[config.mk]
export PLATFORM = asap7
export DESIGN_NAME = spi_slave_response_sequencer
export DESIGN_NICKNAME = d
export VERILOG_FILES = /design/src/rtl/spi_slave_response_sequencer.sv
export SDC_FILE = /design/constraint.sdc
export NUM_CORES = 1
export LEC_CHECK = 0
export CORE_ASPECT_RATIO = 1.75
export CORE_MARGIN = 0.75
export CORE_UTILIZATION = 30
export CORNER = BC
export CTS_BUF_LIST = BUFx8_ASAP7_75t_R BUFx16f_ASAP7_75t_R
export DETAILED_ROUTE_END_ITERATION = 10
export DONT_BUFFER_PORTS = 1
export MAX_ROUTING_LAYER = M5
export SLEW_MARGIN = 20
export SYNTH_ARGS = -nofsm -noshare
export SYNTH_HDL_FRONTEND = slang
export SYNTH_SLANG_ARGS = --single-unit
[constraint.sdc]
# times in ps, capacitances in fF
create_clock -name clock -period 540 [get_ports clock]
set_input_delay 27 -clock clock [delete_from_list [all_inputs] [get_ports clock]]
set_output_delay 27 -clock clock [all_outputs]
set_load 0.5 [all_outputs]
[src/rtl/spi_slave_response_sequencer.sv]
// spi_slave_response_sequencer
//   Transmit-side sequencer of the SD-style SPI slave command engine. Takes a
//   parsed command (index, argument, CRC verdict), decides the R1/R7 response
//   and, for a single-block read, streams data token, block payload fetched
//   from a byte memory port, and CRC16. Owns the block-length register.
//
//   Optional feature macro: SPI_RESP_CRC16_EN
//     defined   : CRC16-CCITT (0x1021, init 0, MSB first) over the payload
//     undefined : CRC bytes are sent as 0xFF, 0xFF and no CRC logic exists
//
//   Ports:
//     clock, reset        system clock, synchronous active-high reset
//     io_CommandValid     one-cycle pulse, command frame received
//     io_CommandCrcOk     CRC7 verdict (qualified by io_CommandValid)
//     io_Command          command index (qualified by io_CommandValid)
//     io_CommandArgument  command argument (qualified by io_CommandValid)
//     io_TxByte/Valid     byte offered to the shifter, held until io_TxReady
//     io_TxReady          shifter accepts byte when io_TxValid && io_TxReady
//     io_MemReq/Addr      one-cycle byte read request
//     io_MemData/Valid    read data, any latency >= 1
//     io_DataBlockSize    current block length
//     io_Busy             sequencer not idle
//     io_InIdle           card idle flag (R1 bit 0)
module spi_slave_response_sequencer #(
  parameter int unsigned NCR_BYTES     = 1,
  parameter int unsigned DEFAULT_BLOCK = 512,
  parameter int unsigned MAX_BLOCK     = 512
) (
  input  logic        clock,
  input  logic        reset,
  input  logic        io_CommandValid,
  input  logic        io_CommandCrcOk,
  input  logic [5:0]  io_Command,
  input  logic [31:0] io_CommandArgument,
  output logic [7:0]  io_TxByte,
  output logic        io_TxValid,
  input  logic        io_TxReady,
  output logic        io_MemReq,
  output logic [31:0] io_MemAddr,
  input  logic [7:0]  io_MemData,
  input  logic        io_MemValid,
  output logic [31:0] io_DataBlockSize,
  output logic        io_Busy,
  output logic        io_InIdle
);

  typedef enum logic [3:0] {
    S_IDLE, S_FILL, S_R1, S_R7, S_TOKEN, S_FETCH, S_DATA, S_CRC_HI, S_CRC_LO
  } state_t;

  state_t      state;
  logic        app_flag;
  logic [7:0]  r1_reg;
  logic        resp_r7;
  logic        resp_read;
  logic [31:0] arg_reg;
  logic [2:0]  cnt;
  logic [31:0] base_addr;
  logic [31:0] n;
  logic        req_sent;
  logic [7:0]  data_byte;

`ifdef SPI_RESP_CRC16_EN
  logic [15:0] crc;

  function automatic logic [15:0] crc16_byte(input logic [15:0] c, input logic [7:0] d);
    logic [15:0] r;
    logic [7:0]  s;
    r = c;
    s = d;
    for (int unsigned i = 0; i < 8; i++) begin
      if (r[15] ^ s[7]) r = {r[14:0], 1'b0} ^ 16'h1021;
      else              r = {r[14:0], 1'b0};
      s = {s[6:0], 1'b0};
    end
    return r;
  endfunction
`endif

  // Command decode, evaluated against the flags as they stand before this
  // command updates them.
  logic [7:0] base;
  logic [7:0] dec_r1;
  logic       dec_r7;
  logic       dec_read;
  logic       dec_idle;
  logic       dec_app;
  logic       dec_blk_load;
  logic       arg_ok;

  always_comb begin
    base         = {7'b0, io_InIdle};
    dec_r1       = base | 8'h04;
    dec_r7       = 1'b0;
    dec_read     = 1'b0;
    dec_idle     = io_InIdle;
    dec_app      = 1'b0;
    dec_blk_load = 1'b0;
    arg_ok       = (io_CommandArgument != '0) && (io_CommandArgument <= 32'(MAX_BLOCK));
    if (!io_CommandCrcOk) begin
      dec_r1  = base | 8'h08;
      dec_app = app_flag;
    end else begin
      case (io_Command)
        6'd0: begin
          dec_r1   = 8'h01;
          dec_idle = 1'b1;
        end
        6'd8: begin
          dec_r1 = base;
          dec_r7 = 1'b1;
        end
        6'd55: begin
          dec_r1  = base;
          dec_app = 1'b1;
        end
        6'd41: begin
          if (app_flag) begin
            dec_r1   = 8'h00;
            dec_idle = 1'b0;
          end
        end
        6'd16: begin
          if (arg_ok) begin
            dec_r1       = base;
            dec_blk_load = 1'b1;
          end else begin
            dec_r1 = base | 8'h40;
          end
        end
        6'd17: begin
          if (!io_InIdle) begin
            dec_r1   = 8'h00;
            dec_read = 1'b1;
          end else begin
            dec_r1 = 8'h05;
          end
        end
        default: ;
      endcase
    end
  end

  // Byte offered in each transmitting state.
  logic [7:0] tx_next;

  always_comb begin
    tx_next = 8'hFF;
    case (state)
      S_R1:    tx_next = r1_reg;
      S_R7: begin
        case (cnt[1:0])
          2'd2:    tx_next = 8'h01;
          2'd3:    tx_next = arg_reg[7:0];
          default: tx_next = 8'h00;
        endcase
      end
      S_TOKEN: tx_next = 8'hFE;
      S_DATA:  tx_next = data_byte;
`ifdef SPI_RESP_CRC16_EN
      S_CRC_HI: tx_next = crc[15:8];
      S_CRC_LO: tx_next = crc[7:0];
`endif
      default: tx_next = 8'hFF;
    endcase
  end

  assign io_Busy = (state != S_IDLE);

  always_ff @(posedge clock) begin
    if (reset) begin
      state            <= S_IDLE;
      io_TxValid       <= 1'b0;
      io_TxByte        <= 8'hFF;
      io_MemReq        <= 1'b0;
      io_MemAddr       <= '0;
      io_DataBlockSize <= 32'(DEFAULT_BLOCK);
      io_InIdle        <= 1'b1;
      app_flag         <= 1'b0;
      r1_reg           <= 8'hFF;
      resp_r7          <= 1'b0;
      resp_read        <= 1'b0;
      arg_reg          <= '0;
      cnt              <= '0;
      base_addr        <= '0;
      n                <= '0;
      req_sent         <= 1'b0;
      data_byte        <= 8'hFF;
`ifdef SPI_RESP_CRC16_EN
      crc              <= '0;
`endif
    end else begin
      io_MemReq <= 1'b0;
      case (state)
        S_IDLE: begin
          io_TxValid <= 1'b0;
          if (io_CommandValid) begin
            r1_reg    <= dec_r1;
            resp_r7   <= dec_r7;
            resp_read <= dec_read;
            arg_reg   <= io_CommandArgument;
            io_InIdle <= dec_idle;
            app_flag  <= dec_app;
            if (dec_blk_load) io_DataBlockSize <= io_CommandArgument;
            cnt       <= '0;
            state     <= S_FILL;
          end
        end
        S_FETCH: begin
          if (!req_sent) begin
            io_MemReq  <= 1'b1;
            io_MemAddr <= base_addr + n;
            req_sent   <= 1'b1;
          end else if (io_MemValid) begin
            data_byte <= io_MemData;
`ifdef SPI_RESP_CRC16_EN
            crc <= crc16_byte(crc, io_MemData);
`endif
            state <= S_DATA;
          end
        end
        default: begin
          // Load on one cycle, release on acceptance: a dead cycle between
          // bytes keeps each byte's value tied to the state that owns it.
          if (!io_TxValid) begin
            io_TxByte  <= tx_next;
            io_TxValid <= 1'b1;
          end else if (io_TxReady) begin
            io_TxValid <= 1'b0;
            case (state)
              S_FILL: begin
                if (cnt == 3'(NCR_BYTES - 1)) begin
                  cnt   <= '0;
                  state <= S_R1;
                end else begin
                  cnt <= cnt + 3'd1;
                end
              end
              S_R1: begin
                cnt <= '0;
                if (resp_r7)        state <= S_R7;
                else if (resp_read) state <= S_TOKEN;
                else                state <= S_IDLE;
              end
              S_R7: begin
                if (cnt == 3'd3) state <= S_IDLE;
                else             cnt   <= cnt + 3'd1;
              end
              S_TOKEN: begin
                base_addr <= arg_reg;
                n         <= '0;
                req_sent  <= 1'b0;
`ifdef SPI_RESP_CRC16_EN
                crc       <= '0;
`endif
                state     <= S_FETCH;
              end
              S_DATA: begin
                n <= n + 32'd1;
                if (n + 32'd1 == io_DataBlockSize) begin
                  state <= S_CRC_HI;
                end else begin
                  req_sent <= 1'b0;
                  state    <= S_FETCH;
                end
              end
              S_CRC_HI: state <= S_CRC_LO;
              default:  state <= S_IDLE;
            endcase
          end
        end
      endcase
    end
  end

endmodule

[asap7_excerpts/config.mk]
# Some lines of asap7/config.mk
# The design's config.mk overrides what is set with ?=.
export DONT_USE_CELLS          = *x1p*_ASAP7* *xp*_ASAP7*
export DONT_USE_CELLS          += SDF* ICG*
export IO_PLACER_H             ?= M4
export IO_PLACER_V             ?= M5
export MIN_ROUTING_LAYER       ?= M2
export MIN_CLK_ROUTING_LAYER   ?= M4
export MAX_ROUTING_LAYER       ?= M7
[asap7_excerpts/tech.lef]
# Some lines of asap7/lef/asap7_tech_1x_201209.lef
LAYER M1
  TYPE ROUTING ;
  DIRECTION VERTICAL ;
  PITCH 0.036 ;
  WIDTH 0.018 ;
END M1
LAYER M2
  TYPE ROUTING ;
  DIRECTION HORIZONTAL ;
  WIDTH 0.018 ;
  PITCH 0.045 0.036 ;
END M2
LAYER M3
  TYPE ROUTING ;
  DIRECTION VERTICAL ;
  PITCH 0.036 ;
  WIDTH 0.018 ;
END M3
LAYER M4
  TYPE ROUTING ;
  DIRECTION HORIZONTAL ;
  PITCH 0.048 ;
  WIDTH 0.024 ;
END M4
LAYER M5
  TYPE ROUTING ;
  DIRECTION VERTICAL ;
  PITCH 0.048 ;
  WIDTH 0.024 ;
END M5
LAYER M6
  TYPE ROUTING ;
  DIRECTION HORIZONTAL ;
  PITCH 0.064 ;
  WIDTH 0.032 ;
END M6
LAYER M7
  TYPE ROUTING ;
  DIRECTION VERTICAL ;
  PITCH 0.064 ;
  WIDTH 0.032 ;
  TYPE ROUTING ;
  DIRECTION VERTICAL ;
END M7
# Some lines of asap7/lef/asap7sc7p5t_28_R_1x_220121a.lef
SITE asap7sc7p5t
  CLASS CORE ;
  SIZE 0.054 BY 0.270 ;
END asap7sc7p5t
[asap7_excerpts/setRC.tcl]
# Some lines of asap7/setRC.tcl
# kohm/um and fF/um, for estimates until the routed wires are extracted.
set_layer_rc -layer M2 -resistance 4.62311E-02 -capacitance 1.84542E-01
set_layer_rc -layer M3 -resistance 3.63251E-02 -capacitance 1.53955E-01
set_layer_rc -layer M4 -resistance 2.03083E-02 -capacitance 1.89434E-01
set_layer_rc -layer M5 -resistance 1.93005E-02 -capacitance 1.71593E-01
set_layer_rc -layer M6 -resistance 1.18619E-02 -capacitance 1.76146E-01
set_layer_rc -layer M7 -resistance 1.25311E-02 -capacitance 1.47030E-01
set_wire_rc -signal -resistance 3.23151E-02 -capacitance 1.73323E-01
set_wire_rc -clock -resistance 5.13971E-02 -capacitance 1.44549E-01
[asap7_excerpts/cells.lib]
/* Parts of the Liberty data used for synthesis and timing (excerpt, values as in the source). It
   holds, for a selection of cell families, the type with the most instances after synthesis of run
   1. It also covers part of the worst setup path after synthesis of run 1. Some of that path's arcs
   have their delay table, in full. The other tables are samples, cut to their first index points.
   Units and nominal conditions, the same in each file, are given once. Other cells, attributes and
   tables are omitted. */
/* asap7/lib/NLDM/asap7sc7p5t_INVBUF_RVT_FF_nldm_220122.lib.gz */
library (asap7sc7p5t_INVBUF_RVT_FF_nldm_211120) {
  delay_model : table_lookup;
  capacitive_load_unit (1,ff);
  leakage_power_unit : "1pW";
  time_unit : "1ps";
  voltage_unit : "1V";
  input_threshold_pct_fall : 50;
  input_threshold_pct_rise : 50;
  nom_temperature : 0;
  nom_voltage : 0.77;
  output_threshold_pct_fall : 50;
  output_threshold_pct_rise : 50;
  slew_lower_threshold_pct_fall : 10;
  slew_lower_threshold_pct_rise : 10;
  slew_upper_threshold_pct_fall : 90;
  slew_upper_threshold_pct_rise : 90;
  operating_conditions (PVT_0P77V_0C) {
    process : 1;
    temperature : 0;
    voltage : 0.77;
  }
  cell (INVx1_ASAP7_75t_R) {
    area : 0.04374;
    leakage_power () {
      value : 32.6162;
    }
    pin (Y) {
      direction : output;
      function : "!A";
    }
    pin (A) {
      direction : input;
      capacitance : 0.683716;
    }
  }
}
/* asap7/lib/NLDM/asap7sc7p5t_OA_RVT_FF_nldm_211120.lib.gz */
library (asap7sc7p5t_OA_RVT_FF_nldm_211120) {
  power_lut_template (power_template_7x7_x1) {
    variable_1 : input_transition_time;
    variable_2 : total_output_net_capacitance;
  }
  cell (OA211x2_ASAP7_75t_R) {
    area : 0.11664;
    leakage_power () {
      value : 109.87;
    }
    pin (Y) {
      direction : output;
      function : "(A1 * B * C) + (A2 * B * C)";
      internal_power () {
        related_pin : "C";
        when : "(!A1 * A2 * B)";
        rise_power (power_template_7x7_x1) {
          index_1 ("5, 10, 20");
          index_2 ("1.44, 2.88, 5.76");
          values ( \
            "0.241871, 0.248194, 0.257926", \
            "0.239628, 0.245737, 0.255553", \
            "0.236844, 0.242005, 0.245015" \
          );
        }
      }
    }
    pin (A1) {
      direction : input;
      capacitance : 0.541166;
    }
    pin (A2) {
      direction : input;
      capacitance : 0.570419;
    }
    pin (B) {
      direction : input;
      capacitance : 0.437017;
    }
    pin (C) {
      direction : input;
      capacitance : 0.447261;
    }
  }
}
/* asap7/lib/NLDM/asap7sc7p5t_SIMPLE_RVT_FF_nldm_211120.lib.gz */
library (asap7sc7p5t_SIMPLE_RVT_FF_nldm_250407) {
  lu_table_template (delay_template_7x7) {
    variable_1 : input_net_transition;
    variable_2 : total_output_net_capacitance;
  }
  cell (NAND2x1_ASAP7_75t_R) {
    area : 0.08748;
    cell_leakage_power : 73.0228;
    leakage_power () {
      value : 73.0228;
    }
    pin (Y) {
      direction : output;
      function : "(!A) + (!B)";
    }
    pin (A) {
      direction : input;
      capacitance : 1.07898;
    }
    pin (B) {
      direction : input;
      capacitance : 1.08055;
    }
  }
  cell (NOR3x1_ASAP7_75t_R) {
    area : 0.16038;
    pin (Y) {
      direction : output;
      function : "(!A * !B * !C)";
      timing () {
        related_pin : "B";
        timing_sense : negative_unate;
        timing_type : combinational;
        cell_rise (delay_template_7x7) {
          index_1 ("5, 10, 20, 40, 80, 160, 320");
          index_2 ("0.72, 1.44, 2.88, 5.76, 11.52, 23.04, 46.08");
          values ( \
            "8.19015, 10.1253, 13.9165, 21.4225, 36.3844, 66.2253, 125.876", \
            "9.44048, 11.4086, 15.2188, 22.7375, 37.6992, 67.551, 127.243", \
            "11.0296, 13.3781, 17.5859, 25.1534, 40.143, 70.0151, 129.704", \
            "13.156, 16.0531, 21.0276, 29.6446, 44.9233, 74.8611, 134.572", \
            "15.505, 19.3334, 25.7006, 36.2439, 53.7946, 84.4272, 144.278", \
            "17.8726, 22.9904, 31.4711, 45.1034, 66.6673, 102.061, 163.443", \
            "20.5557, 27.2449, 38.2917, 56.0463, 84.0228, 127.828, 198.741" \
          );
        }
      }
    }
    pin (A) {
      direction : input;
      capacitance : 1.43523;
    }
    pin (B) {
      direction : input;
      capacitance : 1.39649;
    }
    pin (C) {
      direction : input;
      capacitance : 1.3572;
    }
  }
  cell (OR5x1_ASAP7_75t_R) {
    area : 0.11664;
    pin (Y) {
      direction : output;
      function : "(A) + (B) + (C) + (D) + (E)";
      timing () {
        related_pin : "D";
        timing_sense : positive_unate;
        timing_type : combinational;
        cell_fall (delay_template_7x7) {
          index_1 ("5, 10, 20, 40, 80, 160, 320");
          index_2 ("0.72, 1.44, 2.88, 5.76, 11.52, 23.04, 46.08");
          values ( \
            "31.0154, 34.1902, 39.3472, 47.8413, 62.5728, 89.858, 143.277", \
            "31.9488, 35.1254, 40.2692, 48.7728, 63.4906, 90.7866, 144.206", \
            "33.6021, 36.7786, 41.9195, 50.4247, 65.15, 92.4509, 145.871", \
            "36.3921, 39.5975, 44.7668, 53.2798, 68.0244, 95.3381, 148.739", \
            "40.2084, 43.5131, 48.8743, 57.6098, 72.5667, 99.9795, 153.383", \
            "46.3699, 49.8347, 55.3851, 64.3203, 79.5006, 107.21, 160.851", \
            "57.3596, 61.1592, 67.1435, 76.5934, 92.1576, 120.086, 173.673" \
          );
        }
      }
    }
    pin (A) {
      direction : input;
      capacitance : 0.56734;
    }
    pin (B) {
      direction : input;
      capacitance : 0.522478;
    }
    pin (C) {
      direction : input;
      capacitance : 0.520474;
    }
    pin (D) {
      direction : input;
      capacitance : 0.52088;
    }
    pin (E) {
      direction : input;
      capacitance : 0.561649;
    }
  }
}
/* asap7/lib/NLDM/asap7sc7p5t_SEQ_RVT_FF_nldm_220123.lib */
library (asap7sc7p5t_SEQ_RVT_FF_nldm_220123) {
  power_lut_template (passive_power_template_7x1) {
    variable_1 : input_transition_time;
  }
  cell (DFFHQNx1_ASAP7_75t_R) {
    area : 0.2916;
    leakage_power () {
      value : 150.698;
    }
    pin (QN) {
      direction : output;
      function : "IQN";
    }
    pin (CLK) {
      direction : input;
      capacitance : 0.52201;
      internal_power () {
        when : "(!D * !QN)";
        fall_power (passive_power_template_7x1) {
          index_1 ("5, 10, 20");
          values ( \
            "0.729938, 0.724046, 0.718802" \
          );
        }
      }
    }
    pin (D) {
      direction : input;
      capacitance : 0.62135;
    }
    ff (IQN,IQNN) {
      clocked_on : "CLK";
      next_state : "!D";
    }
  }
}
# Word-level counts from Yosys, hierarchy flattened
# Cells that the tools add are included.
# W data, S select, Z words.
# word_totals
regBits,198
inputBits,52
# op_classes
n_bitwise,5
eq_ne,24
addsub,3
magnitude_cmp,1
muxes,47
reduce_logical,31
# ops
op,n
$pmux W32 S2,1
$pmux W7 S5,1
$add A32 B1 Y32 const B,1
$add A32 B32 Y32,1
$eq A32 B32 Y1,1
$le A32 B10 Y1 const B,1
$pmux W8 S4,1
$reduce_bool A32 Y1,1
$mux W4,7
$mux W3,9
$pmux W4 S6,1
$eq A4 B3 Y1 const B,4
$mux W1,16
$pmux W8 S2,1
$mux W7,2
$eq A6 B5 Y1 const B,2
$eq A6 B6 Y1 const B,2
$reduce_bool A2 Y1,6
$reduce_and A5 Y1,2
$pmux W3 S3,1
$reduce_and A3 Y1,3
$reduce_bool A3 Y1,3
$eq A4 B2 Y1 const B,2
$ne A2 B2 Y1 const B,4
other kinds (23),38

# Depth between registers and ports, before layout
# Gate-level depths: netlist of run 1.
# depth
word_depth,7
mapped_depth,11
mapped_depth_nobuf,10

# Least setup slack after synthesis of run 1
# OpenSTA, ideal clock, no wires.
# synth_timing
kind,register -> register
start,reg n[2]
end,reg state[1]
path_stages_with_launch,12
t_required_ps,526.5
synth_period_minus_slack_ps,302.4
slack_ps,237.6
setup_time_ps,13.5
arrival_ps,288.9
n_path_buf,3
cell_sequence,DFFHQNx1 -> BUFx6f -> OR4x1 -> BUFx6f -> OR4x1 -> BUFx6f -> NOR3x1 -> XNOR2x2 -> OR3x1 -> OR5x1 -> OR5x1 -> AOI221x1
# synth_between
elab_chain_cells,7
# synth_rtl
element,line_no,rtl
"start, declared",59,logic [31:0] n;
"start signal, assigned",259,n <= n + 32'd1;
$add A32 B1 Y32,260,if (n + 32'd1 == io_DataBlockSize) begin
$eq A32 B32 Y1,260,
$mux W2,260,
$pmux W4 S6,230,case (state)
$mux W4,228,end else if (io_TxReady) begin
$mux W4,225,if (!io_TxValid) begin
$pmux W4 S2,194,case (state)
"end signal, assigned",206,state <= S_FILL;
"end signal, assigned",234,state <= S_R1;
"end signal, assigned",241,if (resp_r7) state <= S_R7;
"end, declared",51,state_t state;
# Every way passes these cells. The select of a mux whose other input is x is not followed.
# A chain may end at the register's enable or synchronous reset.

# Worst setup path after layout of run 1
# layout_timing
start,reg n[0]
end,reg state[1]
# The elaborated chain is that of the path after synthesis.

# Cells and area after synthesis of run 1, for the excerpt's cell types
# synth_cell_usage
cell_type,n,total_area_um2
DFFHQNx1,195,56.862
INVx1,156,6.823
NAND2x1,143,12.510
OA211x2,108,12.597
OR5x1,16,1.866
NOR3x1,4,0.642
types not in the excerpt (36),734,78.630
all cells,1356,169.930

# Slew, load and delay along the worst setup path after synthesis of run 1
# OpenSTA, ideal clock, no wires.
# synth_path_start
kind,register -> register
launch_clock_arrival_ps,0.0
# synth_arcs
cell_type,arc,edge_in_out,input_transition_ps,fanout,load_cap_fF,arc_delay_ps
DFFHQNx1,CLK -> QN,rise -> fall,0.0,1,1.33,33.7
BUFx6f,A -> Y,fall -> fall,16.7,10,7.65,17.9
OR4x1,C -> Y,fall -> fall,10.1,1,1.33,28.4
BUFx6f,A -> Y,fall -> fall,13.1,10,6.97,16.5
OR4x1,B -> Y,fall -> fall,9.4,1,1.33,27.0
BUFx6f,A -> Y,fall -> fall,13.1,10,8.74,17.4
NOR3x1,B -> Y,fall -> rise,10.9,6,4.82,20.5
XNOR2x2,A -> Y,rise -> fall,34.8,1,0.65,29.2
OR3x1,A -> Y,fall -> fall,7.1,1,0.52,17.8
OR5x1,D -> Y,fall -> fall,7.6,1,0.56,30.8
OR5x1,E -> Y,fall -> fall,10.5,2,1.92,37.3
AOI221x1,B2 -> Y,fall -> rise,17.7,1,0.62,12.3
# synth_path_end
arrival_ps,288.9
t_required_ps,526.5
slack_ps,237.6

==> out/results.ini, run 1 <==
[clock_tree]
cts_tree=built
cts-buffers-inserted=17
cts_hold_buf=143
htree_num_levels=4
cts_buffer_depth=2
ctsRootBufferMaster=BUFx8
cts_resized=0
clock_sinks=195
clkLatencyLatePin_ps=62
post-cts-setup-buffers=0
path_clk_slew_ps=11

[timing]
final.period_utilization=0.702
slew_headroom=0.266
drv_slew=0
worst_pin_slew_ps=235
grt_setup_unrepaired=false
hold_violations=0
finalCriticalPeriod_ps=379
finalSetupViolCount=0
timing.setup.tns_ps=0
fmax_ghz=2.64
clock_skew_ps=5.50
setup_slack_ps=161
whs_ps=4.31

[grt]
grtUsageTotal=0.0996
grt_max_degree=77
globalRoute.totalOverflow=0
grt_first_pass_wirelength_mm=6.13
grt_pass1_vias=11000

[worst_hold_path]
hold_depth=4
hp-class=in2reg
min-delay-start=io_Command[2]
whs_endpoint=r1_reg[0]

[finish]
multi_input_area_sq_um=98.8
nFillCells=2635
area_delta_synth_final_pct=10.1
diodes=0
fin_cells=1669
regArea_sq_um=56.9
drive_gt1_frac=0.397
layout.nets=1480

[detailed_routing]
num_vias=11900
drc_errors=0
avgRoutedWirePerCell_um=2.45
antenna_left=0
drtPass1Iterations=4
wl_mm=4.08
viasPerCell=7.15
drtIter0Drc=275

[floorplanning]
die_h_um=33.0
core_sq_um=563
placementRows=116
ios=128
die-area_sq_um=643
die_x_um=19.5
start_util=0.302

[synthesis]
synth-simple-area-share=0.238
synth_nets=1409
ys_warn_count=1
synth_common_cells=DFFHQNx1 (195), INVx1 (156), NAND2x1 (143)
syn_area_sq_um=170
synth.area.top_cells=DFFHQNx1 (33%), OA211x2 (7.4%), NAND2x1 (7.4%), XNOR2x2 (4.8%), XOR2x2 (4.8%)
synthAdderAreaFrac=0.0136
ys_seq_area_frac=0.335
synth.avg_cell_area_sq_um=0.125
synthXorXnorAreaFrac=0.101
ys_seq_elements=195
synth_top_area_share=0.335
synth_largest_area_cell=DFFHQNx1
synth_comb_area_leader=simple AND/OR/NAND/NOR gates
yosys.cell_count.top_type=DFFHQNx1
async_reset_ff_frac=0
synthesis.instances=1356
synth_compound_area_frac=0.228
yosysUniqueCellTypes=42
ys.flop_type=DFFHQNx1

[place]
port_buffers=0
dpl.hpwl_mm=3.07
post-place-ws_ps=172
gp_routability_congestion=0.667
placed_cells=1497

[critical_path]
worstPathRequired_ps=587
crit_chain=OR4x1 > OR4x1 > NOR3x1 > XNOR2x2 > OR3x1 > OR5x1 > OR5x1 > AOI221x1
startpoint_type=flip-flop
cp.arrival_ps=426
max_stage_delay_ps=63
critPathTopFamily=simple AND/OR/NAND/NOR gates
ff2ff_setup_slack_ps=161
crit_type=reg2reg
r2r_start=n[0]
endpoint_kind=flip-flop
r2r_end=state[1]
slowest_stage=DFFHQNx1
rr_worst_depth=8
crit_buf_inv=0
path_max_fanout=11

[pwr]
p_leak_nw=129
powerDensity_nw_per_um2=7600
vdd_drop_max_mv=3.16

[outcome]
status=finished, final reports clean

[run]
maxCapViolCount=0

==> power by group <==
group | total (W) | switching, W | internal (W)
sequential | 0.000647 | 0.0000368 | 0.000610
combinational | 0.000217 | 0.000107 | 0.000110
clock | 0.000558 | 0.000227 | 0.000332
total | 0.00142 | 0.000370 | 0.00105
==> tightest hold or removal path, stage by stage <==
cell and delay, ps:
OR3x1 12, OA211x2 20, AO21x1 11, NAND2x1 5
==> metrics by stage <==
step | power, W | cell area, sq um | util
3_3_place_gp | 0.000836 | 170 | 0.302
4_1_cts | 0.00143 | 187 | 0.332
2_1_floorplan | 0.000818 | 170 | -
3_5_place_dp | 0.000837 | 170 | 0.302
6_report | 0.00142 | 187 | 0.332
5_1_grt | 0.00146 | 187 | 0.332
==> layer usage <==
layer / vias to the layer above / wire length [um] / GRT usage
M7: - / 0 / -
M6: 0 / 0 / -
M5: 0 / 106 / 0.0188
M4: 75 / 284 / 0.0233
M3: 568 / 2160 / 0.172
M2: 6537 / 1530 / 0.155
M1: 4758 / - / -
==> cell type report <==
cell class / count / share of cell area
Tap cell: 232 / 0.0362
Inverter: 156 / 0.0365
Clock buffer: 21 / 0.0329
Multi-Input combinational cell: 907 / 0.528
Sequential cell: 195 / 0.304
Timing Repair Buffer: 150 / 0.0593
Clock inverter: 8 / 0.00327
==> how the worst max path moves through the flow <==
stage          start        to  depth (start not counted)
5_1_grt         n[0]  req_sent                          8
4_1_cts         n[0]  state[1]                          8
3_5_place_dp    n[0]  state[1]                          8
6_report        n[0]  state[1]                          8
3_3_place_gp    n[0]  state[1]                          8
2_1_floorplan   n[2]  state[1]                         11
==> placed cells by master, fill, tap and decap left out, drive strengths merged, types with 4 or more instances in the layout <==
cell	count
AOI21	21
XOR2	51
OR5	16
BUF	171
AO22	8
NOR2	46
INV	164
OR2	39
AOI211	5
AND3	54
OAI21	16
OR4	29
OAI22	6
MAJ	16
AO32	7
AND2	32
OA211	108
OR3	66
OA22	9
XNOR2	56
OA222	4
AND4	11
NOR3	4
AO21	75
AO221	5
OA31	4
OA21	64
NAND2	143
DFFHQN	195
==> cell families after synthesis <==
logic type | after synthesis
and+or+nand+nor | 443
AOI/OAI and AO/OA | 340
buffers and inverters | 254
DFF | 195
xor gates and xnor gates | 107
adders and majority gates | 17
(Power assumes the default switching activity.)
==> inputs of run 2 (changes only) <==
==> constraint.sdc (replaced) <==
# times in ps, capacitances in fF
create_clock -name clock -period 388 [get_ports clock]
set_input_delay 19.4 -clock clock [delete_from_list [all_inputs] [get_ports clock]]
set_output_delay 19.4 -clock clock [all_outputs]
set_load 0.5 [all_outputs]
==> run 2 against run 1 <==
Net effect: critical path type unchanged; global-route usage about the same; via count increased by 3.1%; sequential power grew 39%; combinational power grew 39%; hold slack worse by 1.9 ps; critical endpoint unchanged.
==> out/results.ini, run 2 (synthesized netlist as in run 1, its figures left out) <==
[outcome]
status=finished, final reports clean

[timing]
hold_violations=0
timing.setup.tns_ps=0
grt_setup_unrepaired=false
finalSetupViolCount=0
worst_pin_slew_ps=193
clock_skew_ps=6.53
slew_headroom=0.396
fmax_ghz=2.83
finalCriticalPeriod_ps=353
whs_ps=2.42
drv_slew=0
final.period_utilization=0.909

[place]
gp_routability_congestion=0.636
placed_cells=1518
port_buffers=0
dpl.hpwl_mm=3.12
placed_cell_area_sq_um=172

[finish]
nFillCells=2528
mostFrequentLayoutCell=DFFHQNx1
design_area_sq_um=193
final_cell_mix=DFFHQNx1 (195), BUFx2 (172), INVx1 (157)
area_delta_synth_final_pct=13.3
diodes=0
fin_cells=1722
drive_gt1_frac=0.417
fin_util=0.342
layout.nets=1530

[floorplanning]
placementRows=116
ios=128
start_util=0.302
die_x_um=19.5
core_sq_um=563
die-area_sq_um=643
die_h_um=33.0

[critical_path]
slowest_stage=OR4x1
max_stage_delay_ps=60
endpoint_kind=flip-flop
cp.arrival_ps=401
r2r_start=n[3]
crit_type=reg2reg
worstPathRequired_ps=437
startpoint_type=flip-flop
critPathLaunch=n[3]
path_max_fanout=10
crit_chain=OR4x1 > OR4x1 > NOR3x1 > XNOR2x2 > OR3x1 > OR5x1 > OR5x1 > AOI221x1
ff2ff_setup_slack_ps=35

[clock_tree]
clock_sinks=195
ctsRootBufferMaster=BUFx8
cts_tree=built
path_clk_slew_ps=12
cts_buffer_depth=2
cts-buffers-inserted=17
htree_num_levels=4
clkLatencyLatePin_ps=63
cts_resized=0

[pwr]
p_leak_nw=135
vdd_drop_max_mv=4.37
powerDensity_nw_per_um2=10600

[detailed_routing]
viasPerCell=7.15
antenna_left=0
num_vias=12300
avgRoutedWirePerCell_um=2.39
wl_mm=4.12
drtPass1Iterations=4
drc_errors=0
drtIter0Drc=307

[grt]
grt_max_degree=64
grt_first_pass_wirelength_mm=6.16
grtUsageTotal=0.0997
grt_pass1_vias=11300
globalRoute.totalOverflow=0

[worst_hold_path]
hp-class=in2reg
min-delay-start=reset

[run]
maxCapViolCount=0

run 2: cell count changes in the layout (fill, tap and decap cells not counted), sizes merged:
cell / delta
CKINVDC: +3
BUF: +50
run 2: final cells by class:
type | instances | area [sq um] | area share
Sequential cell | 195 | 56.9 | 0.295
Inverter | 156 | 6.84 | 0.0355
Clock inverter | 11 | 1.63 | 0.00848
Tap cell | 232 | 6.77 | 0.0351
Clock buffer | 21 | 6.44 | 0.0335
Timing Repair Buffer | 200 | 15.2 | 0.0791
Multi-Input combinational cell | 907 | 98.8 | 0.513
run 2: power breakdown:
part	switching (W)	total [W]	leakage (nW)	internal [W]
logic	0.000150	0.000302	96.4	0.000152
clock network	0.000343	0.000836	7.27	0.000494
registers	0.0000514	0.000900	31.2	0.000848
run 2: metrics by stage:
stage	setup WS, ps	power (W)
4_1_cts	34.9	0.00204
6_report	35.2	0.00204
5_1_grt	23.8	0.00209
3_3_place_gp	39.8	0.00116
2_1_floorplan	85.6	0.00114
3_5_place_dp	39.3	0.00116
run 2: per-layer routing:
layer,vias up,global-route usage,part of all wire,wire [um]
M3,557,0.172,0.53,2180
M4,83,0.0203,0.067,275
M2,6803,0.152,0.37,1520
M7,-,-,0,0
M5,0,0.0249,0.035,143
M1,4861,-,-,-
M6,0,-,0,0
run 2: final timing paths:
check         endpoint  cells after the start
min          io_MemReq                      2
max reg2reg   state[1]                      8
min reg2reg  r1_reg[5]                      1
max           state[1]                      8
run 2: worst max-delay path, delay by kind of cell, from the launching register on:
family	cells	cell delay (ps)
AOI/OAI and AO/OA	1	14
xor gates and xnor gates	1	31
DFF	1	52
and+or+nand+nor	6	237
run 2: what timing repair did:
item	CTS	global route
setup buffers	0	0
endpoints found under the hold margin	87	5
hold buffers	167	5
==> inputs of run 3 (changes only) <==
--- a/config.mk
+++ b/config.mk
@@ -5,6 +5,7 @@
 export SDC_FILE = /design/constraint.sdc
 export NUM_CORES = 1
 export LEC_CHECK = 0
+export ABC_AREA = 1
 export CORE_ASPECT_RATIO = 1.75
 export CORE_MARGIN = 0.75
 export CORE_UTILIZATION = 30
@@ -13,7 +14,6 @@
 export DETAILED_ROUTE_END_ITERATION = 10
 export DONT_BUFFER_PORTS = 1
 export MAX_ROUTING_LAYER = M5
-export SLEW_MARGIN = 20
 export SYNTH_ARGS = -nofsm -noshare
 export SYNTH_HDL_FRONTEND = slang
 export SYNTH_SLANG_ARGS = --single-unit
==> constraint.sdc (replaced) <==
# times in ps, capacitances in fF
create_clock -name clock -period 385 [get_ports clock]
set_input_delay 19.25 -clock clock [delete_from_list [all_inputs] [get_ports clock]]
set_output_delay 19.25 -clock clock [all_outputs]
set_load 0.5 [all_outputs]
==> run 3 against run 2 <==
Net effect: routed wire length rose by 15%; largest cell class unchanged; worst setup slack improved by 42 ps; critical endpoint is now req_sent; core utilization rose by 0.38 points; hold slack improved by 0.14 ps; clock-buffer cell count fell by 3; non-clock buffer count rose by 5; synthesized cell count rose by 15%; global-route usage rose by 0.96 points; largest power group unchanged; synthesized area rose by 6.3%; clock skew rose by 1.0 ps; critical path type unchanged.
==> out/results.ini, run 3 <==
[outcome]
status=finished, final reports clean

[finish]
area_delta_synth_final_pct=13.9
fin_cells=1962
diodes=0
drive_gt1_frac=0.335
nFillCells=2819
regArea_sq_um=56.9
multi_input_area_sq_um=106
final_cell_mix=INVx1 (278), DFFHQNx1 (195), BUFx2 (192)
layout.nets=1764
mostFrequentLayoutCell=INVx1

[critical_path]
endpoint_kind=flip-flop
cp.arrival_ps=355
path_max_fanout=8
crit_type=reg2reg
r2r_start=n[0]
worstPathRequired_ps=432
r2r_end=req_sent
rr_worst_depth=14
startpoint_type=flip-flop
ff2ff_setup_slack_ps=77

[timing]
timing.setup.tns_ps=0
final.period_utilization=0.800
clock_skew_ps=7.54
drv_slew=0
setup_slack_ps=76.8
worst_pin_slew_ps=171
slew_headroom=0.467
grt_setup_unrepaired=false
finalCriticalPeriod_ps=308
hold_violations=0
finalSetupViolCount=0
fmax_ghz=3.24

[detailed_routing]
viasPerCell=6.62
drtIter0Drc=203
avgRoutedWirePerCell_um=2.41
drtPass1Iterations=4
antenna_left=0
drc_errors=0
num_vias=13000
wl_mm=4.72

[run]
maxCapViolCount=0

[clock_tree]
clock_sinks=195
cts_buffer_depth=2
cts_resized=0
htree_num_levels=4
cts-buffers-inserted=17
path_clk_slew_ps=12
ctsRootBufferMaster=BUFx8
clkLatencyLatePin_ps=64
cts_tree=built

[synthesis]
synthesis.instances=1562
synth.area.top_cells=DFFHQNx1 (31%), NOR2x1 (8.0%), NAND2x1 (7.5%), INVx1 (6.7%), OA21x2 (6.0%)
ys_seq_elements=195
synth_common_cells=INVx1 (278), DFFHQNx1 (195), NOR2x1 (165)
yosysUniqueCellTypes=36
synth_nets=1615
ys_warn_count=1
synth_top_area_share=0.315
ys.flop_type=DFFHQNx1
synth_largest_area_cell=DFFHQNx1
syn_area_sq_um=181
ys_seq_area_frac=0.315
synth.avg_cell_area_sq_um=0.116
async_reset_ff_frac=0
yosys.cell_count.top_type=INVx1

[pwr]
powerDensity_nw_per_um2=12100
p_leak_nw=134
vdd_drop_max_mv=4.53

[floorplanning]
start_util=0.304
die_x_um=20.0
ios=128
die_h_um=34.0
die-area_sq_um=681
core_sq_um=595
placementRows=119

[place]
placed_cells=1738
port_buffers=0
dpl.hpwl_mm=3.70
post-place-ws_ps=78.6
gp_routability_congestion=0.639

[worst_hold_path]
min-delay-start=io_CommandArgument[4]
whs_endpoint=io_DataBlockSize[4]
hp-class=in2reg
hold_depth=5

[grt]
grt_pass1_vias=12600
globalRoute.totalOverflow=0
grtUsageTotal=0.109
grt_first_pass_wirelength_mm=7.02
grt_max_degree=109

## run 3: how the worst max path moves through the flow
| stage | start | to | slack (ps) | cells after the start |
|---|---|---|---|---|
| after floorplan | n[3] | req_sent | 121 | 13 |
| after CTS | n[0] | req_sent | 83 | 14 |
| after global routing | n[0] | req_sent | 68 | 14 |
| after detailed placement | n[0] | state[1] | 79 | 12 |
| final | n[0] | req_sent | 77 | 14 |
| after global placement | n[0] | req_sent | 85 | 14 |
## run 3: area by class of cell
| class | count | share of cell area |
|---|---|---|
| clock buffers | 18 | 0.0274 |
| multi-input cells | 1012 | 0.515 |
| well taps | 238 | 0.0337 |
| inverters | 280 | 0.0598 |
| clock inverters | 14 | 0.0135 |
| repair buffers | 205 | 0.0741 |
| flip-flops and latches | 195 | 0.276 |
## run 3: power breakdown
part	leakage (nW)	internal (W)	switching (W)	total (W)
clock network	7.26	0.000458	0.000389	0.000847
logic	95.3	0.000315	0.000321	0.000636
registers	31.2	0.000953	0.0000519	0.00100
## run 3: routing by layer
layer,up-vias,share of wire,global-route usage,wire [um]
M7,-,0,-,0
M6,0,0,-,0
M5,0,0.050,0.0319,236
M4,101,0.060,0.0204,281
M3,502,0.57,0.203,2680
M2,7102,0.32,0.147,1520
M1,5279,-,-,-
## run 3: critical path, cell delays in order (launching register included)
cell	delay, ps
DFFHQNx1	64
NOR2x2	31
NAND2x2	24
NOR2x2	26
NAND2x2	31
OAI21x1	17
NAND2x1	18
NOR2x1	12
NOR2x1	9
NAND2x1	8
NOR2x1	10
NAND3x1	9
OAI21x1	11
NAND2x1	8
AOI21x1	9
## run 3: kinds of logic after synthesis
family | share of synthesized area
buffers and inverters | 0.0990
xor gates and xnor gates | 0.0756
DFF | 0.315
adders and majority gates | 0.00404
and+or+nand+nor | 0.257
AOI/OAI and AO/OA | 0.249
## run 3: timing repair
item                      in CTS  in global routing
setup buffers                  0                  0
hold buffers                 192                  0
hold endpoints to repair      80                  0
## run 3: stage by stage
stage / power (W) / cell area [sq um] / util / hold WS [ps]
after floorplan: 0.00152 / 181 / - / 22.0
after global placement: 0.00158 / 183 / 0.308 / 23.9
after detailed placement: 0.00158 / 183 / 0.308 / 24.0
after CTS: 0.00250 / 206 / 0.346 / 0.108
after global routing: 0.00255 / 206 / 0.346 / 0.692
final: 0.00249 / 206 / 0.346 / 2.56
